===== src/rtl/drum_audio_out.sv =====
// drum_audio_out: converts solver center-node amplitude to 16-bit PCM,
// buffers it in a small FIFO and paces the solver by the codec rate.
module drum_audio_out #(
    parameter int DEPTH      = 8,
    parameter int CW         = 4,
    parameter int GAIN_SHIFT = 0
) (
    input  logic          clk_50,
    input  logic          reset,
    input  logic [17:0]   sample_in,
    input  logic          sample_valid,
    output logic          step_enable,
    output logic [15:0]   audio_data,
    output logic          audio_valid,
    input  logic          audio_ready,
    output logic [CW-1:0] fifo_count,
    output logic          overflow_sticky,
    output logic [31:0]   sample_count
);

    localparam int AW = $clog2(DEPTH);
    localparam int WW = 18 + GAIN_SHIFT;
    localparam logic signed [WW-1:0] SAT_MAX = WW'(131071);
    localparam logic signed [WW-1:0] SAT_MIN = WW'(-131072);

    logic signed [17:0]   w_in;
    logic signed [WW-1:0] w_wide;
    logic [17:0]          w_sat;
    logic                 w_push;
    logic                 w_pop;
    logic                 w_full;
    logic [CW:0]          w_occ;

    logic [15:0]          r_conv_data;
    logic                 r_conv_valid;
    logic [15:0]          r_mem [DEPTH];
    logic [AW-1:0]        r_wr;
    logic [AW-1:0]        r_rd;
    logic [CW-1:0]        r_count;
    logic                 r_ovf;
    logic [31:0]          r_scount;

    assign w_in   = sample_in;
    assign w_wide = WW'(w_in) <<< GAIN_SHIFT;

    // Clamp the gained sample back into the 1.17 range
    always_comb begin
        w_sat = w_wide[17:0];
        if (w_wide > SAT_MAX) begin
            w_sat = 18'h1FFFF;
        end else if (w_wide < SAT_MIN) begin
            w_sat = 18'h20000;
        end
    end

    assign w_full = (r_count == CW'(DEPTH));
    assign w_pop  = audio_valid && audio_ready;
    assign w_push = r_conv_valid && (!w_full || w_pop);
    assign w_occ  = (CW+1)'(r_count) + (CW+1)'(r_conv_valid);

    assign step_enable     = (w_occ < (CW+1)'(DEPTH));
    assign audio_valid     = (r_count != '0);
    assign audio_data      = audio_valid ? r_mem[r_rd] : 16'h0000;
    assign fifo_count      = r_count;
    assign overflow_sticky = r_ovf;
    assign sample_count    = r_scount;

    // Conversion stage: dropping two LSBs floors toward negative infinity
    always_ff @(posedge clk_50 or posedge reset) begin
        if (reset) begin
            r_conv_valid <= 1'b0;
            r_conv_data  <= 16'h0000;
        end else begin
            r_conv_valid <= sample_valid;
            if (sample_valid) begin
                r_conv_data <= w_sat[17:2];
            end
        end
    end

    // FIFO storage; contents are masked by audio_valid so need no reset
    always_ff @(posedge clk_50) begin
        if (w_push) begin
            r_mem[r_wr] <= r_conv_data;
        end
    end

    // Pointers, occupancy, drop flag and handshake counter
    always_ff @(posedge clk_50 or posedge reset) begin
        if (reset) begin
            r_wr     <= '0;
            r_rd     <= '0;
            r_count  <= '0;
            r_ovf    <= 1'b0;
            r_scount <= 32'd0;
        end else begin
            if (w_push) begin
                r_wr <= r_wr + 1'b1;
            end
            if (w_pop) begin
                r_rd     <= r_rd + 1'b1;
                r_scount <= r_scount + 32'd1;
            end
            unique case ({w_push, w_pop})
                2'b10:   r_count <= r_count + 1'b1;
                2'b01:   r_count <= r_count - 1'b1;
                default: r_count <= r_count;
            endcase
            if (r_conv_valid && w_full && !w_pop) begin
                r_ovf <= 1'b1;
            end
        end
    end

endmodule


===== config.mk =====
export PLATFORM = asap7
export DESIGN_NAME = drum_audio_out
export DESIGN_NICKNAME = d
export VERILOG_FILES = /design/src/rtl/drum_audio_out.sv
export SDC_FILE = /design/constraint.sdc
export NUM_CORES = 1
export LEC_CHECK = 0
export ABC_AREA = 0
export BUFFER_PORTS_ARGS = -buffer_cell BUFx2_ASAP7_75t_R
export CAP_MARGIN = 20
export CORE_MARGIN = 1.2
export CORE_UTILIZATION = 30
export CORNER = TC
export DETAILED_ROUTE_END_ITERATION = 10
export PLACE_DENSITY_LB_ADDON = 0.25
export SLEW_MARGIN = 5
export SYNTH_ARGS = -nofsm -noshare
export SYNTH_HDL_FRONTEND = slang
export SYNTH_SLANG_ARGS = --single-unit

===== constraint.sdc =====
# times in ps, capacitances in fF
create_clock -name clk_50 -period 580 [get_ports clk_50]
set_input_delay 116 -clock clk_50 [delete_from_list [all_inputs] [get_ports clk_50]]
set_output_delay 116 -clock clk_50 [all_outputs]
set_load 2 [all_outputs]

======== Word level (Yosys, flattened, before mapping) ========
Memory sizes are Yosys's and may differ from the RTL's.
Cells that the tools add are included.
storage, ports and cells
  output and inout bits ................... 55
  memories ................................ 1
  bits of input ports ..................... 22
  bits in registers ....................... 60
  memory bits (writable) .................. 128
  logic and storage cells ................. 35
memories
  name   words  bits a word  read ports  clocked after Yosys merged registers in  wr ports  RTL line  source
  r_mem  8      16           1           0                                        1         36        logic [15:0] r_mem [DEPTH];
operators by class
  equality and inequality tests ........... 3
  $lt $le $gt $ge ......................... 3
  muxes and demuxes ....................... 6
  $add $sub $neg .......................... 6
  reductions and logical operators ........ 9
operators by type and width
  cell                   count
  $mux 18                2
  $add 32x1->32 const B  1
  $gt 18x18->1 const B   1
  $lt 18x18->1 const B   1
  $mux 16                1
  $pmux 4 s2             1
  $add 3x1->3 const B    2
  $add 4x1->5            1
  $lt 5x4->1 const B     1
  $add 4x1->4 const B    1
  $eq 4x4->1 const B     1
  $logic_and 1x1->1      4
  $reduce_bool 4->1      1
  $sub 4x1->4 const B    1
  $eq 2x1->1 const B     1
  $eq 2x2->1 const B     1
  $logic_not 1->1        2
  $mux 1                 2
  $reduce_bool 2->1      1
  $logic_or 1x1->1       1

======== Longest topological paths before layout ========
Gate-level depths: netlist (run 1).
  word-level depth ........................ 6
  gate-level depth with buffers ........... 8
  depth with buffers taken out ............ 7

======== Worst setup path after synthesis (run 1) ========
No wires, ideal clock.
  path type ............................... register to output
  start point ............................. reg r_rd[0]
  end point ............................... out audio_data[10]
  path slack .............................. 220.1 ps
  arrival ................................. 243.9 ps
  data required time ...................... 464.0 ps
  cell stages (with the launch flop) ...... 7
  buffers on the path ..................... 2
  cells stage by stage .................... DFFASRHQNx1 BUFx2 BUFx2 NAND2x1 OA211x2 OR3x1 OA211x2
on the way
  longest elaborated chain between the ends .. 2
RTL lines
  item                    RTL line  source
  from (decl)             38        logic [AW-1:0] r_rd;
  from (signal assigned)  101       r_rd <= r_rd + 1'b1;
  $mem_v2 8x16            n/a
  $mux 16                 63        assign audio_data = audio_valid ? r_mem[r_rd] : 16'h0000;
  to (decl)               13        output logic [15:0] audio_data,
Every way passes these cells.

======== Worst setup path after layout (run 1) ========
  start point ............................. reg r_rd[0]
  end point ............................... out audio_data[13]
The elaborated chain is that of the path after synthesis.

==> results of run 1 <==
==> layout by cell type, fill, tap and decap left out, drive strengths merged, types with 32 or more instances in the layout <==
cell type,instances
INV,149
DFFHQN,128
BUF,112
AO21,81
AOI21,81
AND3,80
NAND2,72
OA21,68
OA211,67
DFFASRHQN,60
TIEHI,60
OR3,34
XNOR2,32
==> report_power, final <==
group	internal, mW	switching, mW	total, mW
Combinational	0.432	0.446	0.878
Sequential	0.641	0.112	0.754
Clock	0.172	0.146	0.318
Total	1.25	0.705	1.95
==> layer usage <==
layer / vias to the layer above / GRT usage [%] / wire length [µm]
M5: 0 / 1.44 / 53
M6: 0 / 0 / 0
M4: 47 / 1.82 / 186
M1: 3466 / - / -
M3: 347 / 11.4 / 1300
M7: - / 0 / 0
M2: 5091 / 16.2 / 1370
==> final cells by class <==
class	instances	area [µm²]	area share, %
multi-input cells	594	61.2	41.7
clock buffers	26	4.78	3.26
well taps	154	4.49	3.06
repair buffers	86	6.62	4.51
clock inverters	6	0.773	0.526
inverters	144	6.31	4.30
tie cells	60	2.62	1.79
flip-flops and latches	188	60.1	40.9
==> worst min path at each step <==
stage,start,slack (ps),depth (start not counted),endpoint
after global placement,r_mem[7][5]$_DFFE_PP_,53,1,r_mem[7][5]$_DFFE_PP_
after detailed placement,r_mem[7][12]$_DFFE_PP_,53,1,r_mem[7][12]$_DFFE_PP_
after CTS,sample_in[8],52,4,r_conv_data[6]$_DFFE_PP0P_
after global routing,sample_in[7],50,4,r_conv_data[5]$_DFFE_PP0P_
final,r_mem[7][1]$_DFFE_PP_,53,1,r_mem[7][1]$_DFFE_PP_
after floorplan,r_mem[7][11]$_DFFE_PP_,52,1,r_mem[7][11]$_DFFE_PP_
==> cell usage after synthesis (all sizes together), types with 7 or more instances <==
master / instances
AND2: 10
AND3: 80
AO21: 81
AOI21: 81
BUF: 68
DFFASRHQN: 60
DFFHQN: 128
INV: 144
NAND2: 72
NOR2: 19
OA21: 68
OA211: 67
OAI21: 10
OR2: 7
OR3: 34
OR4: 11
OR5: 16
XNOR2: 32
==> sequential cells by signal (all words and copies together) (netlist names) <==
register and cells:
sample_count 32, fifo_count 4, r_conv_data 16, r_rd 3, r_mem 128, r_conv_valid 1, overflow_sticky 1, r_wr 3
==> kinds of logic after synthesis <==
kind of cell    count (synthesis)  synth area share (%)
compound gates                309                  24.7
simple gates                  252                  17.2
buf+inv                       212                  8.65
flops                         188                  45.2
xor+xnor                       32                  3.96
fa+ha+maj                       1                 0.154
other cells                     1                0.0329
==> results.json, run 1 <==
{
  "leakagePower_nw": 107,
  "hpwl_mm": 1.93,
  "track_usage_pct": 6.31,
  "worst-setup-path-type": "reg2out",
  "avgRoutedWirePerCell_um": 2.31,
  "synthesis.area_um2": 133,
  "detail-route-antenna-nets": 0,
  "critPathBufInv": 2,
  "end_kind": "primary output",
  "detail_route.vias_per_cell": 7.12,
  "numClockSinks": 188,
  "synth_seq_cells": 188,
  "route.vias.total": 8951,
  "post-route-cell-area_um2": 147,
  "critical_path.cell_chain": "BUFx6f -> OA211x2 -> OR3x1 -> OA211x2 -> BUFx2",
  "core-area_um2": 436,
  "synthDistinctLibCells": 30,
  "setup.reg_to_reg.worst_slack_ps": 191,
  "r2r_end": "r_mem[3][0]$_DFFE_PP_",
  "post-route-period-util_pct": 89.4,
  "post_synth.cell_area_avg_um2": 0.133,
  "critical_path.reg2reg.startpoint": "fifo_count[0]$_DFFE_PP0P_",
  "syn2layout_area_growth_pct": 10.6,
  "synthCells": 995,
  "routed_wirelength_mm": 2.91,
  "critical-path-top-delay-family": "compound AO/OA/AOI/OAI gates",
  "first_pass_iters": 3,
  "finalCoreUtilization_pct": 33.7,
  "post-cts-setup-buffers": 0,
  "floorplan.die.width_um": 23.4,
  "timing.critical_path.depth": 5,
  "crit_path_start": "r_rd[0]$_DFFE_PP0P_",
  "max-slew-margin-rel_pct": 23.6,
  "synth_top_cells_by_area": "DFFHQNx1 (28%), DFFASRHQNx1 (17%), AOI21x1 (7.1%)",
  "grt_start_max_net_pins": 83,
  "initial_utilization_pct": 30.5,
  "n_antenna_cell": 0,
  "timing_hold_violations_final": 0,
  "worst_hold_slack_ps": 52.6,
  "worst_clock_skew_ps": 6.07,
  "power_per_cell_area_nw_per_um2": 13300,
  "rsz0062_at_grt": "no",
  "placedInstanceArea_um2": 141,
  "rows": 77,
  "cp.arrival_ps": 403,
  "layout-drive-gt1-share_pct": 26.9,
  "fillCellCount": 2106,
  "num-nets-final": 1114,
  "top_level_ports": 77,
  "end_point_of_the_critical_path": "audio_data[13]",
  "run_status": "complete, no violations",
  "ir_worst_vdd_mv": 3.29,
  "fin_setup_tns_ps": 0,
  "worst_pin_slew_ps": 244,
  "yosysTopAreaCell": "DFFHQNx1",
  "wire_length_of_the_first_global_routing_pass_mm": 4.41,
  "critPathLaunchType": "register",
  "timing.critical_path.fanout_max": 82,
  "cts-resized-gates": 0,
  "cts.clk_slew.worst_paths_ps": 19,
  "drt_iter0_drc": 202,
  "slowest_stage": "DFFASRHQNx1",
  "numPortBuffers": 74,
  "worst_hold_path_type": "reg2reg",
  "gp_congestion": 0.515,
  "clock_path_buffers": 2,
  "design_power_total_mw": 1.95,
  "synth.top_cell.area_share_pct": 28.1,
  "finish_stage_setup_viols": 0,
  "max_h_tree_level": 4,
  "final_cell_count_no_fill": 1258,
  "critical_path_data_required_time_ps": 464,
  "drv_slew": 0,
  "finalWorstPathRequiredPeriod_ps": 519,
  "drv_cap": 0,
  "insertion_delay_ps": 88,
  "critPathMostFrequentCell": "OA211x2",
  "clockRootBuffer": "BUFx4",
  "area_of_the_die_um2": 549,
  "async_set_or_reset_flop_fraction_in_the_synthesized_netlist_pct": 31.9,
  "yosysSeqAreaShare_pct": 45.2,
  "ys_warn_count": 1,
  "reg2reg_depth": 4,
  "grt_remaining_overflow": 0,
  "cts_tree": "built",
  "remaining_drc_errors": 0,
  "post-route-worst-setup-slack_ps": 61.4,
  "first_global_vias": 7806,
  "dominant_register_cell_in_the_synthesized_netlist": "DFFHQNx1",
  "maxClockFrequency_mhz": 1930,
  "placed_cells_incl_taps": 1226,
  "pre_cts_ws_ps": 141,
  "cts-hold-fix-buffers": 0,
  "die_boundary_height_um": 23.4,
  "cts-buffers-inserted": 17,
  "worst_path_largest_cell_delay_ps": 66
}
Power figures use the tool's default switching activity.
==> inputs of run 2 (changes only) <==
--- a/config.mk
+++ b/config.mk
@@ -9,7 +9,7 @@
 export BUFFER_PORTS_ARGS = -buffer_cell BUFx2_ASAP7_75t_R
 export CAP_MARGIN = 20
 export CORE_MARGIN = 1.2
-export CORE_UTILIZATION = 30
+export CORE_UTILIZATION = 65
 export CORNER = TC
 export DETAILED_ROUTE_END_ITERATION = 10
 export PLACE_DENSITY_LB_ADDON = 0.25
==> run 2 against run 1 <==
Critical path depth unchanged. Setup slack better by 1.9 ps. Design area decreased by 1.0%. Clock power shrank 2%. Combinational power down 0.6%. Via count grew 3.5%. Flip-flop and latch count unchanged. Cell count down 4.1%. Non-clock buffer count is 1 lower. Critical path type unchanged. Critical endpoint is now audio_data[9]. Largest cell class unchanged.
==> results.json, run 2 (synthesis results as in run 1) <==
{
  "post-route-worst-setup-slack_ps": 63.3,
  "ir_worst_vdd_mv": 4.31,
  "cts.clk_slew.worst_paths_ps": 19,
  "reg2reg_depth": 5,
  "n_antenna_cell": 0,
  "first_pass_iters": 3,
  "pre_cts_ws_ps": 161,
  "layout-drive-gt1-share_pct": 26.8,
  "numPortBuffers": 74,
  "post-route-period-util_pct": 89.1,
  "grt_remaining_overflow": 0,
  "clockRootBuffer": "BUFx4",
  "worst-setup-path-type": "reg2out",
  "p_clk_share_pct": 16.1,
  "finish_stage_setup_viols": 0,
  "maxClockFrequency_mhz": 1940,
  "grt_start_max_net_pins": 83,
  "route.vias.total": 9266,
  "critPathLaunchType": "register",
  "layout_common_cells": "INVx1 (143), DFFHQNx1 (128), AO21x1 (81), AOI21x1 (81), AND3x1 (80)",
  "cts-buffers-inserted": 17,
  "initial_utilization_pct": 66.6,
  "timing_hold_violations_final": 0,
  "setup.reg_to_reg.worst_slack_ps": 200,
  "max-slew-margin-rel_pct": 31.7,
  "power_switching_share_pct": 36.3,
  "max_h_tree_level": 4,
  "rsz0062_at_grt": "no",
  "run_status": "complete, no violations",
  "routed_wirelength_mm": 2.61,
  "sequentialPowerShare_pct": 38.9,
  "post-cts-setup-buffers": 0,
  "cts-resized-gates": 0,
  "fin_setup_tns_ps": 0,
  "syn2layout_area_growth_pct": 9.45,
  "combinationalPowerShare_pct": 45.0,
  "numClockSinks": 188,
  "floorplan.die.width_um": 16.7,
  "placedInstanceArea_um2": 140,
  "track_usage_pct": 11.4,
  "worst_hold_path_type": "in2async",
  "remaining_drc_errors": 0,
  "max_ffs_per_register": 128,
  "worst_path_largest_cell_delay_ps": 76,
  "end_point_of_the_critical_path": "audio_data[9]",
  "rows": 52,
  "first_global_vias": 8187,
  "slowest_stage": "OA211x2",
  "design_power_total_mw": 1.94,
  "gp_congestion": 0.540,
  "largest-register": "r_mem",
  "insertion_delay_ps": 86,
  "critPathBufInv": 2,
  "r2r_end": "r_mem[5][4]$_DFFE_PP_",
  "finalCoreUtilization_pct": 72.9,
  "die_boundary_height_um": 16.7,
  "critical_path.cell_chain": "BUFx6f -> OA211x2 -> OR3x1 -> OA211x2 -> BUFx2",
  "cts-hold-fix-buffers": 0,
  "hpwl_mm": 1.65,
  "final_cell_count_no_fill": 1207,
  "area_of_the_die_um2": 279,
  "end_kind": "primary output",
  "timing.critical_path.fanout_max": 82,
  "cp.arrival_ps": 401,
  "critical-path-top-delay-family": "compound AO/OA/AOI/OAI gates",
  "clock_path_buffers": 2,
  "post-route-cell-area_um2": 145,
  "detail_route.vias_per_cell": 7.68,
  "timing.critical_path.depth": 5,
  "internal-power_mw": 1.24,
  "cts_tree": "built",
  "core-area_um2": 199,
  "drv_cap": 0,
  "critPathMostFrequentCell": "OA211x2",
  "power_switching_uw": 705,
  "worst_pin_slew_ps": 219,
  "placed_cells_incl_taps": 1175,
  "critical_path.reg2reg.startpoint": "fifo_count[0]$_DFFE_PP0P_",
  "detail-route-antenna-nets": 0,
  "worst_clock_skew_ps": 6.25,
  "avgRoutedWirePerCell_um": 2.16,
  "num-nets-final": 1113,
  "drv_slew": 0,
  "top_level_ports": 77,
  "wire_length_of_the_first_global_routing_pass_mm": 4.15,
  "worst_hold_slack_ps": 43.9,
  "power_per_cell_area_nw_per_um2": 13400,
  "most_common_library_cell_in_the_layout_ignoring_fill_and_taps": "INVx1",
  "leakagePower_nw": 107,
  "crit_path_start": "r_rd[1]$_DFFE_PP0P_",
  "critical_path_data_required_time_ps": 464,
  "finalWorstPathRequiredPeriod_ps": 517,
  "drt_iter0_drc": 201
}
[run 2: cell types whose count changed in the layout (fill, tap and decap cells not counted), sizes merged]
cell	before	now
INV	149	152
CKINVDC	1	2
BUF	112	107
[run 2: area by class of cell]
cell class	instances	area (µm²)
Clock inverter	10	1.34
Fill cell	987	54.0
Tap cell	104	3.03
Sequential cell	188	60.1
Clock buffer	22	4.36
Timing Repair Buffer	85	6.42
Inverter	144	6.31
Multi-Input combinational cell	594	61.2
Tie cell	60	2.62
[run 2: layer usage]
layer / routed length (µm) / share of wire (%) / vias to the layer above / global-route usage [%]
M1: - / - / 3467 / -
M4: 346 / 13 / 47 / 3.07
M3: 1290 / 49 / 685 / 22.7
M5: 46 / 1.8 / 0 / 2.53
M7: 0 / 0 / - / 0
M6: 0 / 0 / 0 / 0
M2: 926 / 35 / 5067 / 27.6
[run 2: power groups by stage]
stage / Combinational, mW / Sequential (mW) / Clock [mW]
finish: 0.873 / 0.755 / 0.313
floorplan: 0.754 / 0.755 / 0
detailed placement: 0.868 / 0.768 / 0
global route: 0.912 / 0.764 / 0.325
global placement: 0.859 / 0.765 / 0
CTS: 0.871 / 0.755 / 0.312
[run 2: worst min path at each step]
stage                            from                          end  cells past startpoint  slack, ps
6_report                        reset    fifo_count[2]$_DFFE_PP0P_                      2         44
5_1_grt                         reset  r_conv_data[14]$_DFFE_PP0P_                      2         42
4_1_cts                         reset  sample_count[2]$_DFFE_PP0P_                      2         44
3_5_place_dp    r_mem[7][3]$_DFFE_PP_        r_mem[7][3]$_DFFE_PP_                      1         53
3_3_place_gp   r_mem[7][10]$_DFFE_PP_       r_mem[7][10]$_DFFE_PP_                      1         53
2_1_floorplan  r_mem[7][11]$_DFFE_PP_       r_mem[7][11]$_DFFE_PP_                      1         52
[run 2: worst register-to-register path, stage delays in order (launching register included)]
cell and delay [ps]:
DFFASRHQNx1 80, NAND3x1 49, OA211x2 89, BUFx3 75, AO21x1 52, OA21x2 22
==> inputs of run 3 (changes only) <==
--- a/config.mk
+++ b/config.mk
@@ -12,6 +12,7 @@
 export CORE_UTILIZATION = 65
 export CORNER = TC
 export DETAILED_ROUTE_END_ITERATION = 10
+export GPL_TIMING_DRIVEN = 0
 export PLACE_DENSITY_LB_ADDON = 0.25
 export SLEW_MARGIN = 5
 export SYNTH_ARGS = -nofsm -noshare
==> run 3 against run 2 <==
Register-to-register slack better by 43 ps. Sequential power hardly changed. Worst hold slack worse by 8.6 ps. Sequential share of layout area is 1.4 points lower. Clock-buffer cell count is 5 lower. Global-route usage is 0.33 points higher. Critical path depth is 2 higher. Maximum frequency is 3.7% higher. Clock power is 1% lower. Die area stayed put. Non-clock buffer count is 59 higher. Total power is 2.3% higher. Critical path type unchanged.
==> results.json, run 3 (synthesis results as in run 1) <==
{
  "numPortBuffers": 74,
  "post-route-period-util_pct": 85.9,
  "area_taken_by_multi_input_logic_gates_um2": 61.2,
  "core-area_um2": 199,
  "worst_hold_slack_ps": 35.3,
  "insertion_delay_ps": 89,
  "max_h_tree_level": 4,
  "timing.critical_path.fanout_max": 10,
  "leakagePower_nw": 113,
  "m4WireLength_um": 299,
  "timing_hold_violations_final": 0,
  "end_point_of_the_critical_path": "audio_data[2]",
  "rsz0062_at_grt": "no",
  "worst_clock_skew_ps": 7.09,
  "critical_path.reg2reg.startpoint": "fifo_count[0]$_DFFE_PP0P_",
  "routed-wl-m3_mm": 1.38,
  "drt_iter0_drc": 241,
  "clock_path_buffers": 2,
  "critPathLaunchType": "register",
  "crit_path_start": "r_rd[0]$_DFFE_PP0P_",
  "drv_slew": 0,
  "finish_stage_setup_viols": 0,
  "m2_length_um": 980,
  "worst_pin_slew_ps": 90.6,
  "worst_hold_path_type": "in2reg",
  "finalWorstPathRequiredPeriod_ps": 498,
  "final_cell_count_no_fill": 1266,
  "end_kind": "primary output",
  "wire_length_of_the_first_global_routing_pass_mm": 4.27,
  "floorplan.die.width_um": 16.7,
  "rows": 52,
  "die_boundary_height_um": 16.7,
  "syn2layout_area_growth_pct": 13.4,
  "reg2reg_depth": 7,
  "power_per_cell_area_nw_per_um2": 13200,
  "r2r_end": "r_mem[3][2]$_DFFE_PP_",
  "max-slew-margin-rel_pct": 71.7,
  "drv_cap": 0,
  "detail_route.vias_per_cell": 7.43,
  "setup.reg_to_reg.worst_slack_ps": 243,
  "first_global_vias": 8518,
  "route.vias.total": 9409,
  "cts-resized-gates": 0,
  "design_power_total_mw": 1.99,
  "detail-route-antenna-nets": 0,
  "grt_remaining_overflow": 0,
  "cts.clk_slew.worst_paths_ps": 19,
  "num-nets-final": 1172,
  "placed_cells_incl_taps": 1234,
  "layout_common_cells": "INVx1 (143), BUFx2 (132), DFFHQNx1 (128)",
  "seqCellArea_um2": 60.1,
  "first_pass_iters": 6,
  "cts-buffers-inserted": 17,
  "numClockSinks": 188,
  "layout-drive-gt1-share_pct": 30.6,
  "cts-hold-fix-buffers": 0,
  "avgRoutedWirePerCell_um": 2.15,
  "maxClockFrequency_mhz": 2010,
  "fin_setup_tns_ps": 0,
  "most_common_library_cell_in_the_layout_ignoring_fill_and_taps": "INVx1",
  "cts_tree": "built",
  "area_of_the_die_um2": 279,
  "finalCoreUtilization_pct": 75.5,
  "n_antenna_cell": 0,
  "track_usage_pct": 11.8,
  "ir_worst_vdd_mv": 4.46,
  "hpwl_mm": 2.11,
  "fillCellCount": 987,
  "initial_utilization_pct": 66.6,
  "top_level_ports": 77,
  "critical_path_data_required_time_ps": 464,
  "run_status": "complete, no violations",
  "worst-setup-path-type": "reg2out",
  "max_ffs_per_register": 128,
  "remaining_drc_errors": 0,
  "grt_start_max_net_pins": 27,
  "post-cts-setup-buffers": 0,
  "hold_depth": 1,
  "gp_congestion": 0.562,
  "largest-register": "r_mem",
  "cp.arrival_ps": 382,
  "routed_wirelength_mm": 2.72,
  "clockRootBuffer": "BUFx4"
}
## run 3: cell count changes in the layout (fill, tap and decap cells not counted), sizes merged
cell     change
BUF         +54
CKINVDC      +3
INV          +2
## run 3: how the worst min path moves through the flow
stage	start	slack (ps)	to
2_1_floorplan	r_mem[7][11]$_DFFE_PP_	52	r_mem[7][11]$_DFFE_PP_
3_3_place_gp	r_mem[7][7]$_DFFE_PP_	53	r_mem[7][7]$_DFFE_PP_
3_5_place_dp	r_mem[7][15]$_DFFE_PP_	53	r_mem[7][15]$_DFFE_PP_
4_1_cts	sample_valid	33	r_conv_valid$_DFF_PP0_
5_1_grt	sample_valid	32	r_conv_valid$_DFF_PP0_
6_report	sample_valid	35	r_conv_valid$_DFF_PP0_
## run 3: power by group
group / internal, mW / switching (mW) / leakage [nW]
clock network: 0.140 / 0.169 / 7.39
logic: 0.461 / 0.459 / 65.2
registers: 0.640 / 0.115 / 39.9
## run 3: per-layer routing
layer  GRT usage, %  part of all wire (%)
M7                0                     0
M6                0                     0
M5             2.48                   1.9
M4             3.02                    11
M3             24.5                    51
M2             27.2                    36
## run 3: cell type report
type                       instances  share of cell area [%]
clock buffer                      17                    2.24
timing repair buffer              76                    3.97
tap                              104                    2.01
tie                               60                    1.74
inverter                         144                    4.19
buffer                            68                    3.45
clock inverter                    15                    1.87
multi-input combinational        594                    40.6
sequential                       188                    39.9
## run 3: worst max-delay path, stage by stage (launching register included)
cell and delay, ps:
DFFASRHQNx1 60, BUFx2 38, BUFx2 51, NAND2x1 15, OA211x2 36, OR3x1 31
OA211x2 37, BUFx2 23
## run 3: metrics by stage
stage	setup WS (ps)	cell area [µm²]
2_1_floorplan	220	135
3_3_place_gp	182	144
3_5_place_dp	179	144
4_1_cts	85.0	151
5_1_grt	73.6	151
6_report	82.0	151
